===== config.mk =====
export PLATFORM = asap7
export DESIGN_NAME = return_stack_flat
export DESIGN_NICKNAME = d
export VERILOG_FILES = /design/src/rtl/cpu_pkg.sv /design/src/rtl/return_stack_if.sv /design/src/rtl/return_stack.sv /design/src/flat_wrapper.sv
export SDC_FILE = /design/constraint.sdc
export NUM_CORES = 1
export LEC_CHECK = 0
export BUFFER_PORTS_ARGS = -buffer_cell BUFx2_ASAP7_75t_R
export CORE_ASPECT_RATIO = 1.1
export CORE_MARGIN = 2
export CORE_UTILIZATION = 35
export CORNER = WC
export DETAILED_ROUTE_END_ITERATION = 10
export PLACE_DENSITY = 0.58
export SETUP_SLACK_MARGIN = 20.0
export SYNTH_ARGS = -nofsm -noshare
export SYNTH_HDL_FRONTEND = slang
export SYNTH_SLANG_ARGS = --single-unit
export TNS_END_PERCENT = 1

===== constraint.sdc =====
# times in ps, capacitances in fF
create_clock -name clk -period 522 [get_ports clk]
set_input_delay 26.1 -clock clk [delete_from_list [all_inputs] [get_ports clk]]
set_output_delay 26.1 -clock clk [all_outputs]
set_load 1 [all_outputs]

===== src/rtl/cpu_pkg.sv =====
`default_nettype none
// +----------------------------------------------------------------------+
// | cpu_pkg : widths and PC-select encodings shared across the CPU core  |
// | Revision: 1.0                                                        |
// +----------------------------------------------------------------------+
package cpu_pkg;

  localparam int PC_WIDTH   = 12;
  localparam int DATA_WIDTH = 8;
  localparam int INST_WIDTH = 19;

  typedef enum logic [1:0] {
    PC_INC = 2'b00,
    PC_REL = 2'b01,
    PC_ABS = 2'b10,
    PC_RET = 2'b11
  } pc_sel_e;

endpackage
`default_nettype wire


===== src/rtl/return_stack_if.sv =====
`default_nettype none
// +----------------------------------------------------------------------+
// | return_stack_if : CALL/RET handshake between datapath and stack      |
// | Revision: 1.0                                                        |
// +----------------------------------------------------------------------+
interface return_stack_if
  import cpu_pkg::*;
#(
  parameter int WIDTH = PC_WIDTH,
  parameter int DEPTH = 8,
  parameter int CW    = $clog2(DEPTH) + 1
);
  logic             push;
  logic             pop;
  logic [WIDTH-1:0] stack_in;
  logic             clear_err;
  logic [WIDTH-1:0] stack_out;
  logic             empty;
  logic             full;
  logic [CW-1:0]    count;
  logic             overflow;
  logic             underflow;

  modport master (
    output push, pop, stack_in, clear_err,
    input  stack_out, empty, full, count, overflow, underflow
  );

  modport slave (
    input  push, pop, stack_in, clear_err,
    output stack_out, empty, full, count, overflow, underflow
  );
endinterface
`default_nettype wire


===== src/rtl/return_stack.sv =====
`default_nettype none
// +----------------------------------------------------------------------+
// | return_stack : bounded return-address stack with sticky error flags  |
// | Revision: 1.0                                                        |
// +----------------------------------------------------------------------+
module return_stack
  import cpu_pkg::*;
#(
  parameter int WIDTH = PC_WIDTH,
  parameter int DEPTH = 8,
  parameter int WRAP  = 0,
  parameter int CW    = $clog2(DEPTH) + 1
) (
  input  wire          clk,
  input  wire          reset,
  return_stack_if.slave bus
);
  localparam int PW = $clog2(DEPTH);
  localparam logic [CW-1:0] c_depth = CW'(DEPTH);
  localparam bit c_wrap = (WRAP != 0);

  logic [WIDTH-1:0] r_mem [DEPTH];
  logic [PW-1:0]    r_top;
  logic [CW-1:0]    r_count;
  logic             r_overflow;
  logic             r_underflow;

  logic w_empty, w_full;
  logic w_replace, w_advance, w_retreat;
  logic w_ovf_set, w_unf_set;
  logic [PW-1:0] w_top_inc;

  assign w_empty   = (r_count == '0);
  assign w_full    = (r_count == c_depth);
  assign w_top_inc = r_top + PW'(1);

  // A push+pop on an empty stack degenerates to a plain push.
  assign w_replace = bus.push && bus.pop && !w_empty;
  assign w_advance = bus.push && !w_replace && (!w_full || c_wrap);
  assign w_retreat = bus.pop && !bus.push && !w_empty;
  assign w_ovf_set = bus.push && !bus.pop && w_full;
  assign w_unf_set = bus.pop && !bus.push && w_empty;

  always_ff @(posedge clk) begin
    if (reset) begin
      r_top       <= '0;
      r_count     <= '0;
      r_overflow  <= 1'b0;
      r_underflow <= 1'b0;
    end else begin
      if (w_advance) begin
        r_top <= w_top_inc;
        if (!w_full) r_count <= r_count + CW'(1);
      end else if (w_retreat) begin
        r_top   <= r_top - PW'(1);
        r_count <= r_count - CW'(1);
      end
      // Setting a flag wins over a clear in the same cycle.
      r_overflow  <= w_ovf_set || (r_overflow  && !bus.clear_err);
      r_underflow <= w_unf_set || (r_underflow && !bus.clear_err);
    end
  end

  always_ff @(posedge clk) begin
    if (!reset) begin
      if (w_replace)      r_mem[r_top]     <= bus.stack_in;
      else if (w_advance) r_mem[w_top_inc] <= bus.stack_in;
    end
  end

  assign bus.stack_out = w_empty ? '0 : r_mem[r_top];
  assign bus.empty     = w_empty;
  assign bus.full      = w_full;
  assign bus.count     = r_count;
  assign bus.overflow  = r_overflow;
  assign bus.underflow = r_underflow;

endmodule
`default_nettype wire


===== src/flat_wrapper.sv =====
// flat-port wrapper written by rule: the top's interface ports become plain ports
module return_stack_flat import cpu_pkg::*;
#(
  parameter int WIDTH = PC_WIDTH,
  parameter int DEPTH = 8,
  parameter int WRAP  = 0,
  parameter int CW    = $clog2(DEPTH) + 1
)
  (clk, reset, bus_push, bus_pop, bus_stack_in, bus_clear_err, bus_stack_out, bus_empty, bus_full, bus_count, bus_overflow, bus_underflow);
  return_stack_if #(.WIDTH(WIDTH), .DEPTH(DEPTH), .CW(CW)) bus_i ();
  input  wire clk;
  input  wire reset;
  input wire logic [$bits(bus_i.push)-1:0] bus_push;
  input wire logic [$bits(bus_i.pop)-1:0] bus_pop;
  input wire logic [$bits(bus_i.stack_in)-1:0] bus_stack_in;
  input wire logic [$bits(bus_i.clear_err)-1:0] bus_clear_err;
  output wire logic [$bits(bus_i.stack_out)-1:0] bus_stack_out;
  output wire logic [$bits(bus_i.empty)-1:0] bus_empty;
  output wire logic [$bits(bus_i.full)-1:0] bus_full;
  output wire logic [$bits(bus_i.count)-1:0] bus_count;
  output wire logic [$bits(bus_i.overflow)-1:0] bus_overflow;
  output wire logic [$bits(bus_i.underflow)-1:0] bus_underflow;
  assign bus_i.push = bus_push;
  assign bus_i.pop = bus_pop;
  assign bus_i.stack_in = bus_stack_in;
  assign bus_i.clear_err = bus_clear_err;
  assign bus_stack_out = bus_i.stack_out;
  assign bus_empty = bus_i.empty;
  assign bus_full = bus_i.full;
  assign bus_count = bus_i.count;
  assign bus_overflow = bus_i.overflow;
  assign bus_underflow = bus_i.underflow;
  return_stack #(.WIDTH(WIDTH), .DEPTH(DEPTH), .WRAP(WRAP), .CW(CW)) u_core (.clk(clk), .reset(reset), .bus(bus_i));
endmodule

# After elaboration in Yosys (flattened, before gate mapping)
# Memories as Yosys holds them, arrays and structs flattened. A register that Yosys moved wholly into a read port is not among the register bits.
# Cells that the tools add are included.
[classes]
eq_ne = 2
add_sub_neg = 4
n_reduce_logical = 23
mux = 18
[ops]
columns = ["op", "n"]
rows = [
  ["two-way mux 12 bit", 2],
  ["two-way mux 3 bit", 5],
  ["two-way mux 4 bit", 3],
  ["OR reduction 12 bit", 1],
  ["logical AND 1 bit", 11],
  ["two-way mux 1 bit", 8],
  ["logical NOT 1 bit", 6],
  ["adder 4 x 1 -> 4 bit (second input constant)", 1],
  ["equality test 4 bit (second input constant)", 1],
  ["logical NOT 4 bit", 1],
  ["subtractor 4 x 1 -> 4 bit (second input constant)", 1],
  ["adder 3 x 1 -> 3 bit (second input constant)", 1],
  ["subtractor 3 x 1 -> 3 bit (second input constant)", 1],
  ["logical OR 1 bit", 2],
  ["!= test 2 bit (second input constant)", 1],
  ["AND reduction 2 bit", 1],
  ["nonzero test 2 bit", 1],
]
[totals]
memories = 1
out_inout_bits = 20
ramBits = 96
reg_bits = 9
elab_cells = 52
in_bits = 17
[mem_list]
columns = ["memory", "depth", "width", "rd", "rd_ports_with_merged_regs", "write_ports", "line_no", "source"]
rows = [
  ["u_core.r_mem", 8, 12, 1, 1, 1, "return_stack.sv:22", "logic [WIDTH-1:0] r_mem [DEPTH];"],
]

# Depth between registers and ports, before layout
# Gate-level depths: netlist of run 1.
[depth]
word_depth = 12
mapped_depth = 9
depth_no_buf = 7

# Least setup slack after synthesis of run 1
# Ideal clock, no wire load.
[synth_timing]
path_kind = "flip-flop to flip-flop"
from = "register u_core.r_count[1], in the netlist u_core.bus.count[1]"
to = "memory u_core.r_mem[2][10] (netlist name)"
path_buffers = 2
arrival_ps = 453.5
synth_period_minus_slack_ps = 481.8
path_slack_ps = 40.2
required_time_ps = 493.7
setup_ps = 28.3
path_stages_with_launch = 8
cell_sequence = "DFFHQNx1 > NAND3x1 > AND2x2 > OR4x1 > BUFx2 > BUFx2 > AO211x2 > OA21x2"
[synth_between]
elab_chain_cells = 12
word_cells_on_any_way = 18
cone_classes = "1 x eq/ne; 9 x mux; 8 x reduce/logical"
[synth_lines]
columns = ["element", "line_no", "source"]
rows = [
  ["start, declared", "return_stack.sv:24", "logic [CW-1:0] r_count;"],
  ["start signal, assigned", "return_stack.sv:53", "if (!w_full) r_count <= r_count + CW'(1);"],
  ["start signal, assigned", "return_stack.sv:56", "r_count <= r_count - CW'(1);"],
  ["logical NOT 4 bit", "return_stack.sv:33", "assign w_empty = (r_count == '0);"],
  ["logical NOT 1 bit", "return_stack.sv:38", "assign w_replace = bus.push && bus.pop && !w_empty;"],
  ["logical AND 1 bit", "return_stack.sv:38", ""],
  ["logical NOT 1 bit", "return_stack.sv:39", "assign w_advance = bus.push && !w_replace && (!w_full || c_wrap);"],
  ["logical AND 1 bit (2 in a row)", "return_stack.sv:39", ""],
  ["two-way mux 1 bit", "return_stack.sv:67", "else if (w_advance) r_mem[w_top_inc] <= bus.stack_in;"],
  ["two-way mux 1 bit", "return_stack.sv:66", "if (w_replace) r_mem[r_top] <= bus.stack_in;"],
  ["two-way mux 1 bit", "return_stack.sv:65", "if (!reset) begin"],
  ["two-way mux 1 bit (implied by the code)", "return_stack.sv:67", ""],
  ["OR reduction 12 bit (no line)", "--", ""],
  ["two-way mux 3 bit (no line) or two-way mux 1 bit (tied branches)", "--", ""],
  ["end, declared", "return_stack.sv:22", ""],
]
# Parallel ways exist; a longest one is shown, timed or not.

==> results of run 1 <==
## worst reg2reg max path, stage by stage, from the launching register on
cell,delay [ps]
DFFHQNx1,96
BUFx3,41
AND5x1,61
AO31x2,62
XNOR2x2,80
NAND2x1,88
OA21x2,63
## per-layer routing
metal | up-vias | global-route usage | wire, um
M5 | 0 | 0.00861 | 25
M7 | - | 0 | 0
M3 | 306 | 0.113 | 907
M2 | 3281 | 0.138 | 817
M6 | 0 | 0 | 0
M4 | 17 | 0.0208 | 173
M1 | 2352 | - | -
## layout by cell type (no fill, tap or decap), types with 3 or more instances in the layout
cell      instances
BUFx4             9
AND4x1            3
AO211x2          48
INVx1            99
DFFHQNx1        106
BUFx2            72
OR5x1             3
XNOR2x2           6
OA21x2           51
AND3x1           35
AO21x1           72
AOI21x1          16
BUFx12f           6
AND2x2           11
BUFx4f            7
NAND2x1          41
OA211x2          51
NOR2x1           18
BUFx3            18
OR4x1             4
OR3x1            17
## cell families after synthesis
| family | count (synthesis) | synth area share |
|---|---|---|
| buffers and inverters | 181 | 0.126 |
| AOI/OAI and AO/OA | 244 | 0.359 |
| DFF | 108 | 0.359 |
| xor gates and xnor gates | 6 | 0.0110 |
| adders and majority gates | 1 | 0.00233 |
| and+or+nand+nor | 139 | 0.143 |
## power by group
part           switching, mW  internal (mW)  total [mW]
clock network         0.0636         0.0527       0.116
registers             0.0520          0.350       0.402
logic                  0.254          0.279       0.534
## stage by stage
stage,utilization,TNS (ps)
floorplan,-,0
global placement,0.370,0
detailed placement,0.370,0
CTS,0.389,0
global route,0.393,-62.9
finish,0.393,0
## sequential cells by signal, indices dropped and copies added, names as in the netlist, named ones only
name                  count
u_core.r_mem             96
u_core.bus.count          4
u_core.r_top              3
u_core.bus.overflow       1
u_core.bus.underflow      1
## layout make-up
| cell class | instances | area, sq um |
|---|---|---|
| fill | 1145 | 148 |
| multi-input combinational | 390 | 45.2 |
| sequential | 108 | 31.6 |
| timing repair buffer | 99 | 8.82 |
| inverter | 101 | 4.45 |
| tap | 120 | 3.50 |
| clock buffer | 15 | 1.90 |
| clock inverter | 1 | 0.102 |
## timing repair
item	CTS	global route
resized for setup	11	19
pin swaps	0	10
setup buffers	6	2
hold endpoints to repair	99	4
hold buffers	20	4
endpoints found under the setup margin	20	101
## worst max path at each step
| stage | startpoint | end | slack, ps |
|---|---|---|---|
| 4_1_cts | register | bus_stack_out[0] | 2 |
| 2_1_floorplan | u_core.bus.count[1] | u_core.r_mem[2][10] | 40 |
| 5_1_grt | register | bus_stack_out[1] | -9 |
| 6_report | register | bus_stack_out[0] | 4 |
| 3_5_place_dp | u_core.bus.count[2] | u_core.r_mem[6][8] | 22 |
| 3_3_place_gp | u_core.bus.count[2] | u_core.r_mem[6][7] | 33 |
==> impl_metrics.csv, run 1 <==
group,metric,value,unit
floorplan,core_region_area,243,sq um
floorplan,fp.dieH,20.6,um
yosys,ys_types,34,
critical_path,crit_chain,"BUFx12f, OA211x2, OR3x1, OA211x2, BUFx3",
critical_path,reg2reg_depth,6,
floorplan,initial_core_util,0.361,
critical_path,cp_top_family,"flip-flops",
place,io_buffers,36,
yosys,yosysWarnings,1,
cells_and_area,drive_gt1_frac,0.409,
clock_network,cts_tree,"done",
critical_path,critPathMostFrequentCell,"OA211x2",
routing,vias_per_cell,7.14,
critical_path,cp_num_cells,5,
sta,worst_slack,4.31,ps
yosys,synthesis.area,87.8,sq um
floorplan,io_pins,37,
hold_path,whs_path_depth,3,
routing,drt_iter0_markers,119,
critical_path,startpoint_type,"register",
place,hpwl,1360,um
sta,slew_headroom,0.485,
clock_network,path_clk_slew,46,ps
hold_path,holdPathEnd,"u_core.r_mem[1][3]",
yosys,synth-seq-cells,108,
critical_path,crit_type,"register to output pin",
clock_network,numClockSinks,108,
critical_path,end_kind,"output pin",
critical_path,slowest_delay,143,ps
place,pre_cts_ws,21.7,ps
global_routing,grt_max_degree,25,
clock_network,cts_buffer_depth,2,
yosys,synth_fp_nets,697,
critical_path,path_buf_inv,2,
yosys,synth_cells,679,
floorplan,row_count,60,
cells_and_area,syn2layout_area_growth,8.85,%
yosys,synth.avg_cell_area,0.129,sq um
job,cap_violations,0,
routing,dr.pass1.iters,3,
cells_and_area,nets,727,
floorplan,fp.dieW,19.1,um
clock_network,cts_made_buffers,9,
yosys,yosys-top-cells-count,"DFFHQNx1, INVx1, AO21x1",
sta,fmax,1.93,GHz
sta,finalCriticalPeriod,518,ps
yosys,ys_top_cells_by_area,"DFFHQNx1, AO211x2, AO21x1, OA211x2, OA21x2",
power_and_ir_drop,ir_drop,3.37,mV
critical_path,timing.rr.start,"u_core.bus.count[2]",
power_and_ir_drop,p_total,1.05,mW
yosys,synth_top_area_frac,0.359,
yosys,async_flop_share,0,
critical_path,critPathSlowestCell,"DFFHQNx3",
critical_path,cp_max_fo,21,
outcome,status,"finished clean",
yosys,yosysMostFrequentCell,"DFFHQNx1",
global_routing,grt_pass1_vias,5323,
sta,min_period_over_period,0.992,
critical_path,r2r-end,"u_core.r_mem[5][6]",
sta,finClkSkew,6.20,ps
routing,vias,5956,
global_routing,grtUsageTotal,0.0577,
sta,rsz0062_at_grt,"yes",
routing,remaining_drc_errors,0,
power_and_ir_drop,power.density,11000,mW/mm^2
sta,whs,5.72,ps
yosys,yosysSeqAreaShare,0.359,
yosys,synth_ff_type,"DFFHQNx1",
sta,drv_slew,0,
sta,setup_violations,0,
critical_path,worstPathRequired,496,ps
routing,drtAntennaViolNets,0,
place,dp.cells,786,
yosys,synth_top_area_cell,"DFFHQNx1",
clock_network,cts_root_buf,"BUFx4",
cells_and_area,diodes,0,
hold_path,hp-class,"input pin to register",
routing,detail_route.wirelength,1920,um
sta,worst_pin_slew,165,ps
routing,wl_per_cell,2.31,um
critical_path,cp.arrival,492,ps
floorplan,die-area,394,sq um
cells_and_area,fin_cells,834,
global_routing,grt_first_pass_wirelength,2890,um
hold_path,min_from,"bus_stack_in[3]",
place,placed_area,90.0,sq um
place,gp_congestion,0.559,
sta,timing_hold_violations_final,0,
power_and_ir_drop,leakagePower,1110,nW
global_routing,grt_overflow,0,
critical_path,r2r_slack,12,ps
clock_network,htreeDepth,3,
clock_network,clk_latency,97,ps
cells_and_area,fin_area,95.6,sq um
Note: power is estimated with default switching activity, not from simulation.
==> run 2, diff against run 1 <==
--- a/constraint.sdc
+++ b/constraint.sdc
@@ -4,2 +4,2 @@
 set_output_delay 26.1 -clock clk [all_outputs]
-set_load 1 [all_outputs]
+set_load 5 [all_outputs]
==> run 2 against run 1 <==
Against the previous run: maximum frequency is 0.75% lower; register-to-register slack better by 9 ps; first-iteration DRC count is 39% higher; worst setup slack worse by 3.9 ps; worst hold slack worse by 0.56 ps; sequential power hardly changed; critical endpoint unchanged; critical path depth is 2 higher; final area is 2.3% higher; via count is 0.79% higher; core utilization is 0.91 points higher; clock-buffer cell count is 4 lower.
==> impl_metrics.csv, run 2 (same netlist as run 1, synthesis figures left out) <==
group,metric,value,unit
cells_and_area,final_cell_mix,"DFFHQNx1, INVx1, BUFx2",
sta,finalCriticalPeriod,522,ps
sta,worst_slack,0.379,ps
sta,drv_slew,0,
power_and_ir_drop,power.density,11400,mW/mm^2
cells_and_area,drive_gt1_frac,0.421,
sta,setup_tns,0,ps
power_and_ir_drop,ir_drop,6.01,mV
floorplan,fp.dieH,20.6,um
sta,timing_hold_violations_final,0,
critical_path,slowest_delay,109,ps
critical_path,crit_chain,"BUFx6f, BUFx12f, NAND2x1, OA211x2, OR3x1, OA211x2, BUFx6f",
critical_path,startpoint_type,"register",
global_routing,grt_overflow,0,
sta,rsz0062_at_grt,"yes",
sta,fmax,1.92,GHz
routing,vias,6003,
clock_network,clk_latency,98,ps
floorplan,io_pins,37,
floorplan,core_region_area,243,sq um
clock_network,cts_root_buf,"BUFx4",
clock_network,numClockSinks,108,
power_and_ir_drop,leakagePower,1160,nW
routing,detail_route.wirelength,1950,um
routing,drtAntennaViolNets,0,
floorplan,initial_core_util,0.361,
cells_and_area,largest_register_ffs,96,
floorplan,fp.dieW,19.1,um
clock_network,htreeDepth,3,
routing,drt_iter0_markers,165,
clock_network,cts_tree,"done",
routing,vias_per_cell,7.11,
critical_path,timing.rr.start,"u_core.bus.count[0]",
critical_path,r2r_slack,21,ps
power_and_ir_drop,p_int,698,uW
routing,dr.pass1.iters,3,
power_and_ir_drop,p_seq_frac,0.358,
sta,slew_headroom,0.498,
critical_path,cp.arrival,496,ps
place,dp.cells,786,
power_and_ir_drop,clkPwrFrac,0.091,
global_routing,grt_pass1_vias,5373,
clock_network,path_clk_slew,49,ps
power_and_ir_drop,p_sw_frac,0.375,
floorplan,row_count,60,
global_routing,grt_first_pass_wirelength,2910,um
place,gp_congestion,0.559,
global_routing,grt_max_degree,25,
critical_path,reg2reg_depth,7,
critical_path,worstPathRequired,496,ps
cells_and_area,nets,738,
critical_path,end_kind,"output pin",
critical_path,critPathSlowestCell,"DFFHQNx3",
floorplan,die-area,394,sq um
cells_and_area,fin_util,0.402,
place,pre_cts_ws,24.6,ps
power_and_ir_drop,p_comb_frac,0.552,
cells_and_area,regMostFlops,"u_core.r_mem",
job,cap_violations,0,
sta,min_period_over_period,0.999,
global_routing,grtUsageTotal,0.0581,
clock_network,cts_buffer_depth,2,
cells_and_area,fin_cells,844,
sta,setup_violations,0,
place,io_buffers,36,
outcome,status,"finished clean",
cells_and_area,layout_commonest_cell,"DFFHQNx1",
cells_and_area,diodes,0,
sta,worst_pin_slew,161,ps
clock_network,cts_made_buffers,9,
hold_path,hp-class,"input pin to register",
power_and_ir_drop,p_switching,419,uW
routing,remaining_drc_errors,0,
cells_and_area,syn2layout_area_growth,11.4,%
sta,finClkSkew,6.32,ps
critical_path,crit_type,"register to output pin",
critical_path,r2r-end,"u_core.r_mem[3][9]",
critical_path,endpoint,"bus_stack_out[0]",
critical_path,cp_max_fo,10,
place,hpwl,1350,um
routing,wl_per_cell,2.31,um
run 2: cell types whose count changed in the layout (fill, tap and decap cells not counted), sizes merged:
cell / delta
BUF: +7
CKINVDC: +2
INV: +1
run 2: area by class of cell:
cell class,instances,area [sq um]
Fill cell,1128,145
Inverter,101,4.49
Multi-Input combinational cell,390,45.4
Clock inverter,4,0.787
Timing Repair Buffer,110,10.9
Sequential cell,108,31.6
Clock buffer,11,1.20
Tap cell,120,3.50
run 2: how the worst min path moves through the flow:
stage	slack, ps	cells after the start	start	end
finish	5	3	bus_stack_in[5]	u_core.r_mem[1][5]
global route	0.9	3	bus_stack_in[1]	u_core.r_mem[1][1]
CTS	0.5	4	bus_pop	u_core.bus.underflow
detailed placement	54	2	reset	u_core.bus.count[2]
global placement	55	2	reset	u_core.bus.count[2]
floorplan	21	1	reset	u_core.bus.count[2]
run 2: timing repair:
action                     CTS  global route
pin swaps                    0             7
setup endpoints to repair   12            86
cloned                       2             1
hold buffers                21             7
setup buffers               12             0
hold endpoints to repair    99             7
gates resized for setup     46            20
run 2: power by group through the flow:
stage	logic, mW	clock network (mW)	registers (mW)
floorplan	0.504	0	0.401
global placement	0.532	0	0.413
detailed placement	0.537	0	0.414
CTS	0.600	0.103	0.401
global route	0.643	0.108	0.406
finish	0.617	0.101	0.400
run 2: per-layer routing:
| metal | vias to the layer above | routed length, um | GRT usage |
|---|---|---|---|
| M7 | - | 0 | 0 |
| M6 | 0 | 0 | 0 |
| M5 | 0 | 28 | 0.0114 |
| M4 | 19 | 163 | 0.0178 |
| M2 | 3299 | 824 | 0.138 |
| M3 | 311 | 932 | 0.114 |
| M1 | 2374 | - | - |
run 2: per-stage QoR:
| step | hold slack [ps] | instance area, sq um | total power, mW |
|---|---|---|---|
| 3_3_place_gp | 55.0 | 90.0 | 0.946 |
| 3_5_place_dp | 54.0 | 90.0 | 0.951 |
| 4_1_cts | 0.547 | 96.6 | 1.10 |
| 5_1_grt | 0.889 | 97.8 | 1.16 |
| 6_report | 5.15 | 97.8 | 1.12 |
| 2_1_floorplan | 20.9 | 87.8 | 0.905 |
run 2: critical path: cells and delay by family (launching register included):
family / cells / cell delay, ps
compound gates: 2 / 119
flops: 1 / 109
buf+inv: 3 / 103
simple gates: 2 / 63
==> run 3, diff against run 2 <==
clock period = 520 ps   (was 522 ps; I/O delays follow)
==> run 3 against run 2 <==
Against the previous run: the flow now finishes with violations (setup timing); global-route usage is 0.14 points higher; routed wire length is 1.3% higher; combinational power is 1% higher; core utilization is 0.19 points higher; final cell count stayed put; flip-flop and latch count stayed put; critical path depth is 1 lower; worst setup slack worse by 13 ps; clock skew is 3.2 ps higher; worst hold slack worse by 0.94 ps; clock-buffer cell count is 1 higher; sequential power hardly changed.
==> impl_metrics.csv, run 3 (same netlist as run 1, synthesis figures left out) <==
group,metric,value,unit
outcome,status,"complete, but fails checks",
outcome,violations,"setup timing",
cells_and_area,fin_util,0.404,
power_and_ir_drop,ir_drop,5.55,mV
floorplan,fp.dieW,19.1,um
floorplan,fp.dieH,20.6,um
sta,rsz0062_at_grt,"yes",
clock_network,htreeDepth,3,
cells_and_area,final_cell_mix,"DFFHQNx1, INVx1, BUFx2",
routing,vias_per_cell,7.31,
cells_and_area,fin_cells,844,
critical_path,startpoint_type,"register",
critical_path,cp_max_fo,13,
power_and_ir_drop,power.density,11700,mW/mm^2
cells_and_area,layout_commonest_cell,"DFFHQNx1",
critical_path,slowest_delay,137,ps
clock_network,cts_tree,"done",
global_routing,busiest_layer,"M2",
power_and_ir_drop,p_int,719,uW
power_and_ir_drop,p_comb_frac,0.543,
routing,detail_route.wirelength,1970,um
routing,remaining_drc_errors,0,
global_routing,grt_pass1_vias,5576,
place,gp_congestion,0.549,
job,cap_violations,0,
clock_network,numClockSinks,108,
power_and_ir_drop,clkPwrFrac,0.106,
cells_and_area,regMostFlops,"u_core.r_mem",
floorplan,row_count,60,
floorplan,core_region_area,243,sq um
cells_and_area,nets,737,
critical_path,end_kind,"output pin",
hold_path,hp-class,"input pin to register",
sta,finalCriticalPeriod,533,ps
critical_path,worstPathRequired,494,ps
cells_and_area,multi_input_area,45.7,sq um
global_routing,grt_first_pass_wirelength,2980,um
sta,worst_pin_slew,160,ps
cells_and_area,syn2layout_area_growth,11.9,%
clock_network,path_clk_slew,50,ps
critical_path,crit_chain,"BUFx6f, BUFx12f, OA211x2, OR3x1, OA211x2, BUFx6f",
place,dp.cells,792,
routing,wl_m2,814,um
global_routing,m4_usage,0.0141,
global_routing,m3_usage,0.118,
floorplan,io_pins,37,
critical_path,crit_type,"register to output pin",
global_routing,grtUsageTotal,0.0595,
power_and_ir_drop,p_seq_frac,0.351,
routing,drtAntennaViolNets,0,
global_routing,grt_overflow,0,
critical_path,critPathSlowestCell,"DFFHQNx3",
sta,setup_violations,12,
clock_network,clk_latency,102,ps
power_and_ir_drop,p_sw_frac,0.373,
cells_and_area,diodes,0,
global_routing,grt_max_degree,37,
cells_and_area,regArea,31.6,sq um
sta,drv_slew,0,
clock_network,cts_made_buffers,9,
power_and_ir_drop,leakagePower,1160,nW
sta,finClkSkew,9.49,ps
clock_network,cts_buffer_depth,2,
sta,min_period_over_period,1.03,
cells_and_area,drive_gt1_frac,0.423,
power_and_ir_drop,p_switching,428,uW
sta,fmax,1.88,GHz
routing,dr_wl_m4,160,um
routing,dr.pass1.iters,4,
cells_and_area,largest_register_ffs,96,
routing,wl_per_cell,2.34,um
place,io_buffers,36,
routing,drt_iter0_markers,150,
routing,wl_m3,957,um
clock_network,cts_root_buf,"BUFx4",
sta,timing_hold_violations_final,0,
floorplan,initial_core_util,0.361,
place,hpwl,1340,um
sta,worst_slack,-13.1,ps
floorplan,die-area,394,sq um
global_routing,use_m2,0.140,
cells_and_area,nFillCells,1147,
routing,vias,6168,
sta,slew_headroom,0.500,
critical_path,cp.arrival,507,ps
[run 3: final timing paths]
check                      start                   to  slack, ps  depth (start not counted)
max                     register     bus_stack_out[6]        -13                          6
min             bus_stack_in[10]  u_core.r_mem[1][10]          4                          3
max reg2reg  u_core.bus.count[2]  u_core.r_mem[3][11]         23                          7
min reg2reg   u_core.r_mem[5][9]   u_core.r_mem[5][9]         97                          2
[run 3: what timing repair did]
action / 4_1_cts / 5_1_grt
endpoints found under the setup margin: 65 / 106
pin swaps: 2 / 16
hold buffers: 25 / 2
cloned: 2 / 0
endpoints found under the hold margin: 99 / 2
setup buffers: 7 / 0
resized for setup: 58 / 19
[run 3: per-layer routing]
layer,vias to the layer above,part of all wire
M1,2372,-
M2,3444,0.41
M3,323,0.49
M4,29,0.081
M5,0,0.020
M6,0,0
M7,-,0
[run 3: critical path, delay by kind of cell (launching register included)]
family,cells,cell delay [ps]
simple gates,1,49
buf+inv,3,107
flops,1,137
compound gates,2,107
[run 3: final cells by class]
class,instances,share of cell area
inverter,101,0.0453
multi-input combinational,390,0.465
tap,120,0.0356
timing repair buffer,109,0.108
clock buffer,12,0.0166
sequential,108,0.321
clock inverter,4,0.00861
[run 3: through the flow]
stage	setup WS (ps)	setup TNS [ps]	hold WS, ps	total power [mW]	cell area, sq um
floorplan	38.2	0	20.8	0.909	87.8
global placement	28.2	0	55.0	0.954	90.4
detailed placement	18.6	0	56.0	0.961	90.4
CTS	-13.1	-118	0.170	1.13	97.3
global route	-28.3	-301	0.0217	1.19	98.2
finish	-13.1	-121	4.22	1.15	98.2
[run 3: power by group through the flow]
stage | registers [mW] | clock network, mW | logic [mW]
detailed placement | 0.416 | 0 | 0.545
global placement | 0.415 | 0 | 0.539
floorplan | 0.403 | 0 | 0.506
finish | 0.403 | 0.122 | 0.623
CTS | 0.403 | 0.122 | 0.610
global route | 0.409 | 0.127 | 0.651
